## src/rtl/uart_pkg.sv

```systemverilog
// rtl/uart_pkg.sv - shared state encoding and constants for the UART receive path
package uart_pkg;

  typedef enum logic [2:0] {
    ST_IDLE,
    ST_START,
    ST_DATA,
    ST_PARITY,
    ST_STOP
  } rx_state_e;

  localparam int DATA_WIDTH_DEF = 8;
  localparam int PRESC_8        = 8;
  localparam int PRESC_16       = 16;

endpackage

```

## src/rtl/uart_rx_edge_bit_counter.sv

```systemverilog
// rtl/uart_rx_edge_bit_counter.sv - oversampling edge counter with bit boundary strobe and bit counter
module uart_rx_edge_bit_counter #(
  parameter int PRESC_W = 5,
  parameter int BIT_W   = 4
) (
  input  logic               clk_i,
  input  logic               rst_ni,
  input  logic               en_i,
  input  logic [PRESC_W-1:0] presc_i,
  input  logic               bit_clr_i,
  input  logic               bit_inc_i,
  output logic [PRESC_W-1:0] edge_cnt_o,
  output logic [BIT_W-1:0]   bit_cnt_o,
  output logic               boundary_o
);

  logic [PRESC_W-1:0] edge_q, edge_d;
  logic [BIT_W-1:0]   bit_q, bit_d;

  // The wrap cycle of the edge counter is the only cycle a bit is evaluated.
  assign boundary_o = en_i && (edge_q == (presc_i - PRESC_W'(1)));

  always_comb begin
    edge_d = '0;
    if (en_i && !boundary_o) begin
      edge_d = edge_q + PRESC_W'(1);
    end
    bit_d = bit_q;
    if (bit_clr_i) begin
      bit_d = '0;
    end else if (boundary_o && bit_inc_i) begin
      bit_d = bit_q + BIT_W'(1);
    end
  end

  always_ff @(posedge clk_i) begin
    if (!rst_ni) begin
      edge_q <= '0;
      bit_q  <= '0;
    end else begin
      edge_q <= edge_d;
      bit_q  <= bit_d;
    end
  end

  assign edge_cnt_o = edge_q;
  assign bit_cnt_o  = bit_q;

endmodule

```

## src/rtl/uart_rx_ctrl.sv

```systemverilog
// rtl/uart_rx_ctrl.sv - UART receive frame controller: start/data/parity/stop sequencing and checks
module uart_rx_ctrl
  import uart_pkg::*;
#(
  parameter int DATA_WIDTH = DATA_WIDTH_DEF,
  parameter int PRESC_W    = 5
) (
  input  logic                  CLK,
  input  logic                  RST,
  input  logic                  RX_IN,
  input  logic [PRESC_W-1:0]    Prescale,
  input  logic                  PAR_EN,
  input  logic                  PAR_TYP,
  input  logic                  sampled_bit,
  output logic                  data_samp_en,
  output logic [PRESC_W-1:0]    edge_cnt,
  output logic [DATA_WIDTH-1:0] P_DATA,
  output logic                  data_valid,
  output logic                  par_err,
  output logic                  stp_err
);

  localparam int BIT_W = $clog2(DATA_WIDTH + 1);

  rx_state_e             state_q;
  logic [PRESC_W-1:0]    presc_q;
  logic [DATA_WIDTH-1:0] p_data_q;
  logic                  data_samp_en_q;
  logic                  data_valid_q;
  logic                  par_err_q;
  logic                  stp_err_q;

  logic                  cnt_en;
  logic                  boundary;
  logic                  bit_clr;
  logic                  last_bit;
  logic [BIT_W-1:0]      bit_cnt;

  assign cnt_en   = (state_q != ST_IDLE);
  assign bit_clr  = (state_q == ST_START) && boundary;
  assign last_bit = (bit_cnt == BIT_W'(DATA_WIDTH - 1));

  uart_rx_edge_bit_counter #(
    .PRESC_W (PRESC_W),
    .BIT_W   (BIT_W)
  ) u_counter (
    .clk_i      (CLK),
    .rst_ni     (RST),
    .en_i       (cnt_en),
    .presc_i    (presc_q),
    .bit_clr_i  (bit_clr),
    .bit_inc_i  (state_q == ST_DATA),
    .edge_cnt_o (edge_cnt),
    .bit_cnt_o  (bit_cnt),
    .boundary_o (boundary)
  );

  // Flags are also cleared when a start bit is confirmed, so a back-to-back
  // frame reports the previous stop error during its start bit only.
  always_ff @(posedge CLK) begin
    if (!RST) begin
      state_q        <= ST_IDLE;
      presc_q        <= PRESC_W'(PRESC_8);
      p_data_q       <= '0;
      data_samp_en_q <= 1'b0;
      data_valid_q   <= 1'b0;
      par_err_q      <= 1'b0;
      stp_err_q      <= 1'b0;
    end else begin
      data_valid_q <= 1'b0;
      case (state_q)
        ST_IDLE: begin
          if (!RX_IN) begin
            state_q        <= ST_START;
            presc_q        <= Prescale;
            par_err_q      <= 1'b0;
            stp_err_q      <= 1'b0;
            data_samp_en_q <= 1'b1;
          end
        end
        ST_START: begin
          if (boundary) begin
            if (sampled_bit) begin
              state_q        <= ST_IDLE;
              data_samp_en_q <= 1'b0;
            end else begin
              state_q   <= ST_DATA;
              par_err_q <= 1'b0;
              stp_err_q <= 1'b0;
            end
          end
        end
        ST_DATA: begin
          if (boundary) begin
            p_data_q <= {sampled_bit, p_data_q[DATA_WIDTH-1:1]};
            if (last_bit) begin
              state_q <= PAR_EN ? ST_PARITY : ST_STOP;
            end
          end
        end
        ST_PARITY: begin
          if (boundary) begin
            par_err_q <= (sampled_bit != ((^p_data_q) ^ PAR_TYP));
            state_q   <= ST_STOP;
          end
        end
        ST_STOP: begin
          if (boundary) begin
            stp_err_q    <= ~sampled_bit;
            data_valid_q <= sampled_bit & ~par_err_q;
            if (RX_IN) begin
              state_q        <= ST_IDLE;
              data_samp_en_q <= 1'b0;
            end else begin
              state_q <= ST_START;
            end
          end
        end
        default: begin
          state_q        <= ST_IDLE;
          data_samp_en_q <= 1'b0;
        end
      endcase
    end
  end

  assign data_samp_en = data_samp_en_q;
  assign P_DATA       = p_data_q;
  assign data_valid   = data_valid_q;
  assign par_err      = par_err_q;
  assign stp_err      = stp_err_q;

endmodule

```

## config.mk

```make
export PLATFORM = ihp-sg13g2
export DESIGN_NAME = uart_rx_ctrl
export DESIGN_NICKNAME = d
export VERILOG_FILES = /design/src/rtl/uart_pkg.sv /design/src/rtl/uart_rx_edge_bit_counter.sv /design/src/rtl/uart_rx_ctrl.sv
export SDC_FILE = /design/constraint.sdc
export NUM_CORES = 1
export LEC_CHECK = 0
export BUFFER_PORTS_ARGS = -buffer_cell sg13g2_buf_1
export CORE_MARGIN = 24
export CORE_UTILIZATION = 57
export DETAILED_ROUTE_END_ITERATION = 8
export PLACE_DENSITY = 0.81
export SETUP_SLACK_MARGIN = 0.4
export SYNTH_ARGS = -nofsm -noshare
export SYNTH_HDL_FRONTEND = slang
export SYNTH_SLANG_ARGS = --single-unit
```

## constraint.sdc

```tcl
create_clock -name CLK -period 1.4 [get_ports CLK]
set_input_delay 0.07 -clock CLK [delete_from_list [all_inputs] [get_ports CLK]]
set_output_delay 0.07 -clock CLK [all_outputs]
set_load 0.005 [all_outputs]
```

## ihp-sg13g2_excerpts/config.mk

```make
# From ihp-sg13g2/config.mk (excerpt)
# A value set with ?= is a default, which the design's own settings replace.
export DONT_USE_CELLS += \
sg13g2_lgcp_1 \
sg13g2_sighold \
sg13g2_slgcp_1 \
sg13g2_dfrbp_2
export CORE_MARGIN ?= 17.5
export PLACE_DENSITY ?= 0.65
export MIN_ROUTING_LAYER    ?= Metal2
export MAX_ROUTING_LAYER    ?= Metal5
```

## ihp-sg13g2_excerpts/tech.lef

```lef
# From ihp-sg13g2/lef/sg13g2_tech.lef (excerpt)
LAYER Metal1
  TYPE ROUTING ;
  DIRECTION HORIZONTAL ;
  PITCH 0.42 ;
  WIDTH 0.16 ;
END Metal1
LAYER Metal2
  TYPE ROUTING ;
  DIRECTION VERTICAL ;
  PITCH 0.48 ;
  WIDTH 0.20 ;
END Metal2
LAYER Metal3
  TYPE ROUTING ;
  DIRECTION HORIZONTAL ;
  PITCH 0.42 ;
  WIDTH 0.20 ;
END Metal3
LAYER Metal4
  TYPE ROUTING ;
  DIRECTION VERTICAL ;
  PITCH 0.48 ;
  WIDTH 0.20 ;
END Metal4
LAYER Metal5
  TYPE ROUTING ;
  DIRECTION HORIZONTAL ;
  PITCH 0.42 ;
  WIDTH 0.20 ;
END Metal5
# From ihp-sg13g2/lef/sg13g2_stdcell.lef (excerpt)
SITE CoreSite
  CLASS CORE ;
  SIZE 0.48 BY 3.78 ;
END CoreSite
```

## ihp-sg13g2_excerpts/setRC.tcl

```tcl
# From ihp-sg13g2/setRC.tcl (excerpt)
# kohm/um and pF/um, for estimates until the routed wires are extracted.
set_layer_rc -layer Metal2 -resistance 2.53519E-03 -capacitance 1.69121E-04
set_layer_rc -layer Metal3 -resistance 1.54329E-03 -capacitance 1.82832E-04
set_layer_rc -layer Metal4 -resistance 6.31424E-04 -capacitance 1.66454E-04
set_layer_rc -layer Metal5 -resistance 6.84051E-04 -capacitance 8.57431E-05
set_wire_rc -signal -resistance 2.07259E-03 -capacitance 1.73072E-04
set_wire_rc -clock -resistance 2.48603E-03 -capacitance 1.44812E-04
```

## ihp-sg13g2_excerpts/cells.lib

```liberty
/* Excerpt of the cell library that the flow read, with its values unchanged. Cells: for some kinds
   of gate, the type with the most instances after synthesis of the first run. It also covers part
   of the worst setup path after synthesis of the first run. Some of that path's arcs have their
   delay table, with only the index points near the path's slews and loads. Where several tables fit
   an arc's edges, the slowest sets its delay; tables that set no delay on this path are left out.
   The other tables are samples, cut to their first index points. Everything else is left out. */
/* ihp-sg13g2/lib/sg13g2_stdcell_typ_1p20V_25C.lib */
library (sg13g2_stdcell_typ_1p20V_25C) {
  delay_model : table_lookup;
  capacitive_load_unit (1,pf);
  leakage_power_unit : "1pW";
  time_unit : "1ns";
  voltage_unit : "1V";
  nom_temperature : 25;
  nom_voltage : 1.2;
  operating_conditions (sg13g2_stdcell_typ_1p20V_25C) {
    process : 1;
    temperature : 25;
    voltage : 1.2;
  }
  power_lut_template (POWER_7x7ds1) {
    variable_1 : input_transition_time;
    variable_2 : total_output_net_capacitance;
  }
  lu_table_template (TIMING_DELAY_7x7ds1) {
    variable_1 : input_net_transition;
    variable_2 : total_output_net_capacitance;
  }
  power_lut_template (passive_POWER_7x1ds1) {
    variable_1 : input_transition_time;
  }
  cell (sg13g2_a21oi_1) {
    area : 9.072;
    cell_leakage_power : 114.477;
    pin (Y) {
      direction : "output";
      function : "!((A1*A2)+B1)";
    }
    pin (A1) {
      direction : "input";
      capacitance : 0.00301392;
      rise_capacitance : 0.00298592;
      fall_capacitance : 0.00304192;
    }
    pin (A2) {
      direction : "input";
      capacitance : 0.00304949;
      rise_capacitance : 0.00309582;
      fall_capacitance : 0.00300316;
    }
    pin (B1) {
      direction : "input";
      capacitance : 0.00287829;
      rise_capacitance : 0.0029488;
      fall_capacitance : 0.00280779;
    }
  }
  cell (sg13g2_a221oi_1) {
    area : 14.5152;
    pin (Y) {
      direction : "output";
      function : "!((A1*A2)+(B1*B2)+C1)";
      timing () {
        related_pin : "A2";
        timing_sense : negative_unate;
        timing_type : combinational;
        when : "(A1 * B1 * !B2 * !C1)";
        cell_rise (TIMING_DELAY_7x7ds1) {
          index_1 ("0.0186, 0.0966");
          index_2 ("0.001, 0.0234, 0.039");
          values ( \
            "0.118621, 0.318279, 0.455509", \
            "0.148888, 0.349803, 0.48724" \
          );
        }
      }
    }
    pin (A1) {
      direction : "input";
      capacitance : 0.00296655;
      rise_capacitance : 0.00294125;
      fall_capacitance : 0.00299185;
    }
    pin (A2) {
      direction : "input";
      capacitance : 0.00300247;
      rise_capacitance : 0.00305076;
      fall_capacitance : 0.00295419;
    }
    pin (B1) {
      direction : "input";
      capacitance : 0.00292453;
      rise_capacitance : 0.00291621;
      fall_capacitance : 0.00293285;
    }
    pin (B2) {
      direction : "input";
      capacitance : 0.00302059;
      rise_capacitance : 0.00308525;
      fall_capacitance : 0.00295594;
    }
    pin (C1) {
      direction : "input";
      capacitance : 0.0028559;
      rise_capacitance : 0.00293337;
      fall_capacitance : 0.00277843;
    }
  }
  cell (sg13g2_buf_8) {
    area : 23.5872;
    pin (X) {
      direction : "output";
      function : "A";
      timing () {
        related_pin : "A";
        timing_sense : positive_unate;
        timing_type : combinational;
        cell_rise (TIMING_DELAY_7x7ds1) {
          index_1 ("0.0186, 0.0966");
          index_2 ("0.001, 0.1872");
          values ( \
            "0.0558704, 0.128711", \
            "0.0936785, 0.167695" \
          );
        }
      }
    }
    pin (A) {
      direction : "input";
      capacitance : 0.00856578;
      rise_capacitance : 0.00870885;
      fall_capacitance : 0.00842272;
    }
  }
  cell (sg13g2_dfrbpq_1) {
    area : 48.9888;
    cell_leakage_power : 510.516;
    pin (Q) {
      direction : "output";
      function : "IQ";
      timing () {
        related_pin : "CLK";
        timing_sense : non_unate;
        timing_type : rising_edge;
        cell_fall (TIMING_DELAY_7x7ds1) {
          index_1 ("0.0186, 0.0966, 0.174");
          index_2 ("0.001, 0.0234, 0.039");
          values ( \
            "0.154285, 0.209118, 0.243731", \
            "0.191894, 0.246853, 0.281603", \
            "0.217177, 0.272107, 0.306819" \
          );
        }
      }
    }
    pin (CLK) {
      direction : "input";
      capacitance : 0.00276968;
      rise_capacitance : 0.00296935;
      fall_capacitance : 0.00253673;
      internal_power () {
        rise_power (passive_POWER_7x1ds1) {
          index_1 ("0.0186, 0.0966, 0.174");
          values ( \
            "0.0110468, 0.0106605, 0.0106869" \
          );
        }
      }
    }
    pin (D) {
      direction : "input";
      capacitance : 0.00141962;
      rise_capacitance : 0.00140953;
      fall_capacitance : 0.00142972;
    }
    pin (RESET_B) {
      direction : "input";
      capacitance : 0.00508666;
      rise_capacitance : 0.00509659;
      fall_capacitance : 0.00507838;
    }
    ff (IQ,IQN) {
      clear : "RESET_B'";
      clocked_on : "CLK";
      next_state : "D";
    }
  }
  cell (sg13g2_nand2_1) {
    area : 7.2576;
    cell_leakage_power : 81.2456;
    pin (Y) {
      direction : "output";
      function : "!(A*B)";
    }
    pin (A) {
      direction : "input";
      capacitance : 0.00288593;
      rise_capacitance : 0.00292764;
      fall_capacitance : 0.00284422;
    }
    pin (B) {
      direction : "input";
      capacitance : 0.00297812;
      rise_capacitance : 0.00309603;
      fall_capacitance : 0.0028602;
    }
  }
  cell (sg13g2_nand3_1) {
    area : 9.072;
    pin (Y) {
      direction : "output";
      function : "!(A*B*C)";
      timing () {
        related_pin : "B";
        timing_sense : negative_unate;
        timing_type : combinational;
        cell_fall (TIMING_DELAY_7x7ds1) {
          index_1 ("0.0186, 0.0966, 0.174");
          index_2 ("0.001, 0.0234");
          values ( \
            "0.0533148, 0.188643", \
            "0.0793009, 0.223065", \
            "0.0964369, 0.254611" \
          );
        }
      }
    }
    pin (A) {
      direction : "input";
      capacitance : 0.00287977;
      rise_capacitance : 0.00291574;
      fall_capacitance : 0.0028438;
    }
    pin (B) {
      direction : "input";
      capacitance : 0.00300949;
      rise_capacitance : 0.00311491;
      fall_capacitance : 0.00290407;
    }
    pin (C) {
      direction : "input";
      capacitance : 0.00297917;
      rise_capacitance : 0.00310025;
      fall_capacitance : 0.00285809;
    }
  }
  cell (sg13g2_nor2_1) {
    area : 7.2576;
    pin (Y) {
      direction : "output";
      function : "!(A+B)";
      timing () {
        related_pin : "A";
        timing_sense : negative_unate;
        timing_type : combinational;
        cell_rise (TIMING_DELAY_7x7ds1) {
          index_1 ("0.0966, 0.174, 0.3294");
          index_2 ("0.001, 0.0234");
          values ( \
            "0.0656106, 0.20404", \
            "0.078468, 0.231196", \
            "0.0942048, 0.278964" \
          );
        }
      }
    }
    pin (A) {
      direction : "input";
      capacitance : 0.00304068;
      rise_capacitance : 0.00301218;
      fall_capacitance : 0.00306918;
    }
    pin (B) {
      direction : "input";
      capacitance : 0.00291906;
      rise_capacitance : 0.00299277;
      fall_capacitance : 0.00284534;
    }
  }
  cell (sg13g2_or2_2) {
    area : 10.8864;
    pin (X) {
      direction : "output";
      function : "(A+B)";
      timing () {
        related_pin : "B";
        timing_sense : positive_unate;
        timing_type : combinational;
        cell_rise (TIMING_DELAY_7x7ds1) {
          index_1 ("0.174, 0.3294");
          index_2 ("0.001, 0.0468");
          values ( \
            "0.128469, 0.202712", \
            "0.166148, 0.244875" \
          );
        }
      }
    }
    pin (A) {
      direction : "input";
      capacitance : 0.00245609;
      rise_capacitance : 0.00244437;
      fall_capacitance : 0.00246782;
    }
    pin (B) {
      direction : "input";
      capacitance : 0.00228363;
      rise_capacitance : 0.00233603;
      fall_capacitance : 0.00223122;
    }
  }
  cell (sg13g2_xnor2_1) {
    area : 14.5152;
    cell_leakage_power : 194.767;
    pin (Y) {
      direction : "output";
      function : "!(A^B)";
      timing () {
        related_pin : "B";
        timing_sense : positive_unate;
        timing_type : combinational;
        when : "A";
        cell_fall (TIMING_DELAY_7x7ds1) {
          index_1 ("0.0186, 0.0966");
          index_2 ("0.001, 0.0234");
          values ( \
            "0.0719399, 0.16319", \
            "0.103958, 0.197621" \
          );
        }
      }
      internal_power () {
        related_pin : "B";
        rise_power (POWER_7x7ds1) {
          index_1 ("0.0186, 0.0966, 0.174");
          index_2 ("0.001, 0.0234, 0.039");
          values ( \
            "0.00795466, 0.0079216, 0.00774113", \
            "0.00761747, 0.00777512, 0.00773681", \
            "0.00762305, 0.00778906, 0.00773407" \
          );
        }
      }
    }
    pin (A) {
      direction : "input";
      capacitance : 0.00562179;
      rise_capacitance : 0.00565498;
      fall_capacitance : 0.0055886;
    }
    pin (B) {
      direction : "input";
      capacitance : 0.00508831;
      rise_capacitance : 0.00510961;
      fall_capacitance : 0.00506701;
    }
  }
}
```

## Use of the excerpt's cells after synthesis of the first run

Cells by type:

| library cell | number | area of all instances (um2) |
|---|---|---|
| dfrbpq_1 | 29 | 1420.7 |
| nand2_1 | 24 | 174.2 |
| a21oi_1 | 19 | 172.4 |
| xnor2_1 | 17 | 246.8 |
| nor2_1 | 16 | 116.1 |
| nand3_1 | 7 | 63.5 |
| buf_8 | 3 | 70.8 |
| a221oi_1 | 2 | 29.0 |
| or2_2 | 1 | 10.9 |
| other types (16) | 75 | 733.0 |
| all cells | 193 | 3037.3 |

## Slew, load and delay along the worst setup path after synthesis of the first run

No wires, ideal clock.

| start of the path | value |
|---|---|
| path type | register to register |
| clock arrival at the launching flip-flop | 0.0000 ns |

Arc by arc:

| library cell | timing arc | edge in and out | input slew (ns) | fanout | load (pF) | cell delay (ns) | output arrival (ns) |
|---|---|---|---|---|---|---|---|
| dfrbpq_1 | CLK->Q | rise->fall | 0.0000 | 3 | 0.0157 | 0.1814 | 0.1814 |
| xnor2_1 | B->Y | fall->fall | 0.0568 | 3 | 0.0077 | 0.1152 | 0.2965 |
| nor2b_1 | B_N->Y | fall->fall | 0.0668 | 1 | 0.0030 | 0.0843 | 0.3809 |
| a221oi_1 | A2->Y | fall->rise | 0.0249 | 4 | 0.0141 | 0.2377 | 0.6186 |
| or2_2 | B->X | rise->rise | 0.2423 | 4 | 0.0172 | 0.1719 | 0.7905 |
| buf_8 | A->X | rise->rise | 0.0558 | 10 | 0.0310 | 0.0858 | 0.8762 |
| nand3_1 | B->Y | rise->fall | 0.0305 | 5 | 0.0151 | 0.1434 | 1.0196 |
| nor2_1 | A->Y | fall->rise | 0.1473 | 1 | 0.0014 | 0.0767 | 1.0964 |

| end of the path | value |
|---|---|
| arrival time | 1.0964 ns |
| required time | 1.2758 ns |
| setup slack | 0.1795 ns |

==> reports/qor.txt, run 1 <==
Pwr dens -> 560 nW/µm²
Clk Latency, worst-skew pair -> 0.21 ns
# DRC -> 0
Avg WL per Cell -> 21.0 µm
Vias in the first global route -> 1615
Core area -> 4960 µm²
Global-route wire length before repair -> 9.79 mm
GR Overflow Total -> 0
Synthesized area per cell -> 15.7 µm²
Initial antenna violation count -> 0
Vias per cell -> 5.52
TNS Setup -> 0 ns
Initial Util -> 61.2%
Layout area overhead -> 28.5%
Post-CTS Hold Buffers -> 0
Critical path launch point type -> register
Fill cell count -> 223
Fraction of layout instances using a drive strength above 1 -> 17.3%
Worst hold path class -> in2reg
Synthesized area -> 3040 µm²
Max Slew Vio Count -> 0
Port Buffers -> 27
Clock Tree Buf Depth -> 2
Run status -> completed
Post-DP HPWL -> 4.23 mm
Largest net degree at the start of global routing -> 9
Routability Congestion -> 0.472
Period utilisation layout -> 95.8%
Crit. Startpoint -> u_counter.edge_cnt_o[4]
Reg2reg path depth -> 9
Synth area leader -> dfrbpq_1
Total GRT Usage -> 5.95%
Hold Path Sink -> presc_q[1]
Routed WL -> 6.07 mm
Critical Path AT -> 1.43 ns
Worst slew margin relative to its limit -> 91.9%
Post-route ant nets -> 0
Top-level I/O count -> 28
Die Span Y -> 121 µm
Worst reg-to-reg setup slack -> 0.06 ns
DR pass1 iterations -> 4
Final #Nets -> 295
Hold path cells -> 3
Critical Setup Path Class -> reg2reg
Vias after detailed routing -> 1594
Max-fanout violation count -> 0
Final setup fails -> 0
Max frequency -> 745 MHz
Clock Root Buffer -> buf_4
Synthesis-stage register bit count -> 29
Hold Fails Final Rpt -> 0
Tmin final -> 1.34 ns
Slew of the pin with the lowest slew margin -> 0.204 ns
Die Wd -> 121 µm
CTS tree -> done
Leakage -> 0.0839 µW
Tap cells -> 0
Clock slew at reported path FFs -> 0.04 ns
Total power -> 2180 µW
Peak VDD IR -> 0.00498 V
Sequential area share after synthesis -> 46.8%
Cell row count -> 18
RR Endpoint -> P_DATA[7]
Post-Synthesis Cells -> 193
Dominant cells by area after synthesis -> dfrbpq_1, xnor2_1, nand2_1, a21oi_1, o21ai_1
Worst Hold Launch -> Prescale[1]
Synth top area share -> 46.8%
Clock Sinks -> 29
H-tree depth -> 3
Layout Utilization -> 78.6%
Ys Warns -> 1
Netlist cell types -> 25
CP max FO -> 5
Maxcap violations -> 0
RSZ-0062 raised after global routing -> true
CP Capture Type -> register
Skew final -> 0.00817 ns
Die area -> 14600 µm²
Initial drt markers -> 102
Reg2reg start -> u_counter.edge_cnt_o[4]
CTS buffer count -> 9
Req. time, crit path -> 1.49 ns
Ant. Diodes -> 0
-- worst max path at each step --
stage / cells past startpoint / slack (ns) / end
2_1_floorplan: 7 / 0.20 / u_counter.edge_cnt_o[0]
3_3_place_gp: 7 / 0.07 / state_q[0]
3_5_place_dp: 7 / 0.00003 / state_q[0]
4_1_cts: 8 / 0.10 / u_counter.bit_cnt_o[1]
5_1_grt: 9 / -0.02 / P_DATA[7]
6_report: 9 / 0.06 / P_DATA[7]
-- worst max-delay path: stages (launching register included) --
cell and delay, ns:
dfrbpq_2 0.20, xnor2_1 0.15, nor2b_1 0.14, a221oi_1 0.12, buf_2 0.12, nor3_2 0.15, buf_2 0.14, buf_1 0.08
nand2_2 0.05, a21oi_2 0.07
-- report_power, final --
| group | internal [µW] | switching (µW) |
|---|---|---|
| logic | 201 | 263 |
| clock network | 273 | 218 |
| registers | 1190 | 35.7 |
| total | 1670 | 516 |
-- cell usage after synthesis (all sizes together) --
cell type	instances
nand2	25
nand3	7
or3	2
inv	8
dfrbpq	29
nor2b	4
a21oi	19
nor4	7
buf	7
and2	4
mux2	3
nor2	16
nand2b	11
nor3	10
a221oi	2
or4	1
tiehi	1
o21ai	13
or2	4
xor2	3
xnor2	17
-- flip-flops by register name, indices dropped and copies added (netlist names) --
signal,cells
data_samp_en,1
u_counter.edge_cnt_o,5
data_valid,1
u_counter.bit_cnt_o,4
presc_q,5
state_q,3
par_err,1
stp_err,1
P_DATA,8
-- cell type report --
cell class | count | area (µm²) | area share [%]
Tie cell | 29 | 210 | 5.39
Clock buffer | 13 | 160 | 4.09
Sequential cell | 29 | 1430 | 36.7
Multi-Input combinational cell | 148 | 1580 | 40.4
Inverter | 8 | 43.5 | 1.12
Clock inverter | 3 | 16.3 | 0.418
Timing Repair Buffer | 59 | 461 | 11.8
-- cells by family (layout without fill, tap and decap cells) --
family                 after synthesis  in the layout  share of synthesized area (%)
AO/OA/AOI/OAI                       34             34                           10.5
XOR/XNOR                            20             20                           9.56
buffers and inverters               15             83                           4.72
flip-flops                          29             29                           46.8
multiplexers                         3              3                           1.79
other                                1             29                          0.239
AND/OR/NAND/NOR                     91             91                           26.4
-- layer usage --
metal	GRT usage (%)	up-vias	wire length [µm]	part of all wire (%)
Metal4	0	0	242	4.0
Metal2	16.0	704	3410	56
Metal3	8.65	56	2430	40
Metal5	0	-	0	0
Metal1	-	834	-	-
-- through the flow --
step,setup slack [ns],hold WS [ns],instance area [µm²],instances
after floorplan,0.202,0.175,3250,221
after global placement,0.0657,0.241,3440,255
after detailed placement,0.0000338,0.257,3440,255
after CTS,0.103,0.0310,3830,285
after global routing,-0.0213,0.0396,3900,289
final,0.0583,0.0377,3900,289
-- layout by cell type (no fill, tap or decap), types with 10 or more instances in the layout --
master,netlist,routed
a21oi_1,19,16
buf_1,4,56
buf_4,0,10
dfrbpq_1,29,22
inv_1,8,11
nand2_1,24,21
nand2b_1,11,10
o21ai_1,13,13
tiehi,1,29
xnor2_1,17,17
-- timing repair --
item / in CTS / in global routing
setup buffers: 14 / 4
gates resized for setup: 21 / 9
pin swaps: 11 / 12
setup endpoints to repair: 29 / 29
No activity file was read; power rests on OpenSTA's default activity.
==> inputs of run 2 (changes only) <==
--- a/config.mk
+++ b/config.mk
@@ -7,9 +7,9 @@
 export LEC_CHECK = 0
 export BUFFER_PORTS_ARGS = -buffer_cell sg13g2_buf_1
 export CORE_MARGIN = 24
-export CORE_UTILIZATION = 57
+export CORE_UTILIZATION = 45
 export DETAILED_ROUTE_END_ITERATION = 8
-export PLACE_DENSITY = 0.81
+export PLACE_DENSITY = 0.66
 export SETUP_SLACK_MARGIN = 0.4
 export SYNTH_ARGS = -nofsm -noshare
 export SYNTH_HDL_FRONTEND = slang
==> constraint.sdc (replaced) <==
create_clock -name CLK -period 1.4 [get_ports CLK]
set_input_delay 0.07 -clock CLK [delete_from_list [all_inputs] [get_ports CLK]]
set_output_delay 0.07 -clock CLK [all_outputs]
set_load 0.02 [all_outputs]
==> reports/qor.txt, run 2 (synthesis gave the netlist of run 1 again) <==
Run status -> completed
CP Capture Type -> register
Vias in the first global route -> 1525
Clock Root Buffer -> buf_4
Hold slack -> 0.0124 ns
Tmin final -> 1.25 ns
Ant. Diodes -> 0
Maxcap violations -> 0
Clk Latency, worst-skew pair -> 0.22 ns
Post-DP HPWL -> 4.28 mm
Post-route ant nets -> 0
Max Slew Vio Count -> 0
Area post-placement -> 3460 µm²
Worst hold path class -> in2reg
Slew of the pin with the lowest slew margin -> 0.188 ns
Clock Tree Buf Depth -> 2
Worst slew margin relative to its limit -> 92.5%
Metal4 GRT Util -> 0%
Pwr dens -> 564 nW/µm²
Vias after detailed routing -> 1521
Port Buffers -> 27
Post-Layout Cell Count -> 289
Most common cell after layout, fill and taps aside -> buf_1
GRT Metal3 Usage -> 7.23%
Max FFs per register -> 8
Leakage -> 0.177 µW
Req. time, crit path -> 1.51 ns
Final setup fails -> 0
Metal2 Resource Use GR -> 13.3%
Global-route wire length before repair -> 9.45 mm
Avg WL per Cell -> 20.4 µm
GR peak layer -> Metal2
Die Wd -> 130 µm
Clock slew at reported path FFs -> 0.04 ns
Layout area overhead -> 28.9%
Critical Setup Path Class -> reg2reg
Top-level I/O count -> 28
Initial drt markers -> 96
Routed WL -> 5.90 mm
Critical Path AT -> 1.36 ns
Metal3 wire length -> 2.48 mm
Cell row count -> 21
Final #Nets -> 295
Layout Utilization -> 60.1%
Peak VDD IR -> 0.00331 V
Dpl cells -> 255
GR Overflow Total -> 0
Total GRT Usage -> 4.94%
H-tree depth -> 3
Tap cells -> 0
Most frequent cells in the layout -> buf_1, tiehi, nand2_1
CTS tree -> done
Critical path launch point type -> register
Vias per cell -> 5.26
Clock Sinks -> 29
Fill cell count -> 363
Die area -> 16900 µm²
CTS buffer count -> 9
Routability Congestion -> 0.488
RSZ-0062 raised after global routing -> true
Largest net degree at the start of global routing -> 9
Max frequency -> 798 MHz
Die Span Y -> 130 µm
Design Area, Final -> 3920 µm²
DR pass1 iterations -> 4
CP max FO -> 5
DRT Metal2 WL -> 3.30 mm
Initial antenna violation count -> 0
Fraction of layout instances using a drive strength above 1 -> 17.3%
Period utilisation layout -> 89.5%
Max-fanout violation count -> 0
Initial Util -> 46.6%
Core area -> 6520 µm²
Skew final -> 0.00561 ns
Hold Fails Final Rpt -> 0
Metal4 routed WL -> 112 µm
TNS Setup -> 0 ns
# DRC -> 0
run 2: report_power, final:
group,total [µW],switching [µW],internal (µW)
Sequential,1240,45.6,1200
Clock,490,217,273
Combinational,474,259,215
Total,2210,522,1690
run 2: layout make-up:
| type | count | area, µm² | area share (%) |
|---|---|---|---|
| multi-input cells | 148 | 1560 | 39.9 |
| inverters | 8 | 43.5 | 1.11 |
| clock inverters | 3 | 16.3 | 0.417 |
| tie cells | 29 | 210 | 5.38 |
| repair buffers | 59 | 484 | 12.4 |
| flip-flops and latches | 29 | 1440 | 36.7 |
| clock buffers | 13 | 160 | 4.08 |
run 2: per-layer routing:
metal	part of all wire (%)	vias to the layer above
Metal2	56	670
Metal5	0.017	-
Metal4	1.9	2
Metal3	42	21
Metal1	-	828
run 2: worst paths after layout:
kind                                              start                 endpoint  slack [ns]  cells past startpoint
worst min register to register  u_counter.edge_cnt_o[0]  u_counter.edge_cnt_o[0]        0.30                      1
worst max register to register  u_counter.edge_cnt_o[4]                  par_err        0.15                      7
worst max-delay path            u_counter.edge_cnt_o[4]                  par_err        0.15                      7
worst min-delay path                        Prescale[2]               presc_q[2]        0.01                      3
run 2: timing repair:
item / in CTS / in global routing
pin swaps: 13 / 7
gates resized for setup: 19 / 7
hold buffers: 0 / 0
setup buffers: 15 / 3
endpoints found under the setup margin: 29 / 28
run 2: stage by stage:
| step | total power (µW) | setup slack [ns] |
|---|---|---|
| 6_report | 2210 | 0.147 |
| 5_1_grt | 2310 | 0.0194 |
| 4_1_cts | 2180 | 0.157 |
| 3_5_place_dp | 1600 | 0.0240 |
| 3_3_place_gp | 1590 | 0.0482 |
| 2_1_floorplan | 1510 | 0.175 |
run 2: critical path: stages, from the launching register on:
cell      delay, ns
dfrbpq_2       0.19
xnor2_1        0.14
nor2b_1        0.13
a221oi_1       0.11
or2_2          0.21
buf_1          0.10
nor3_2         0.08
mux2_1         0.17
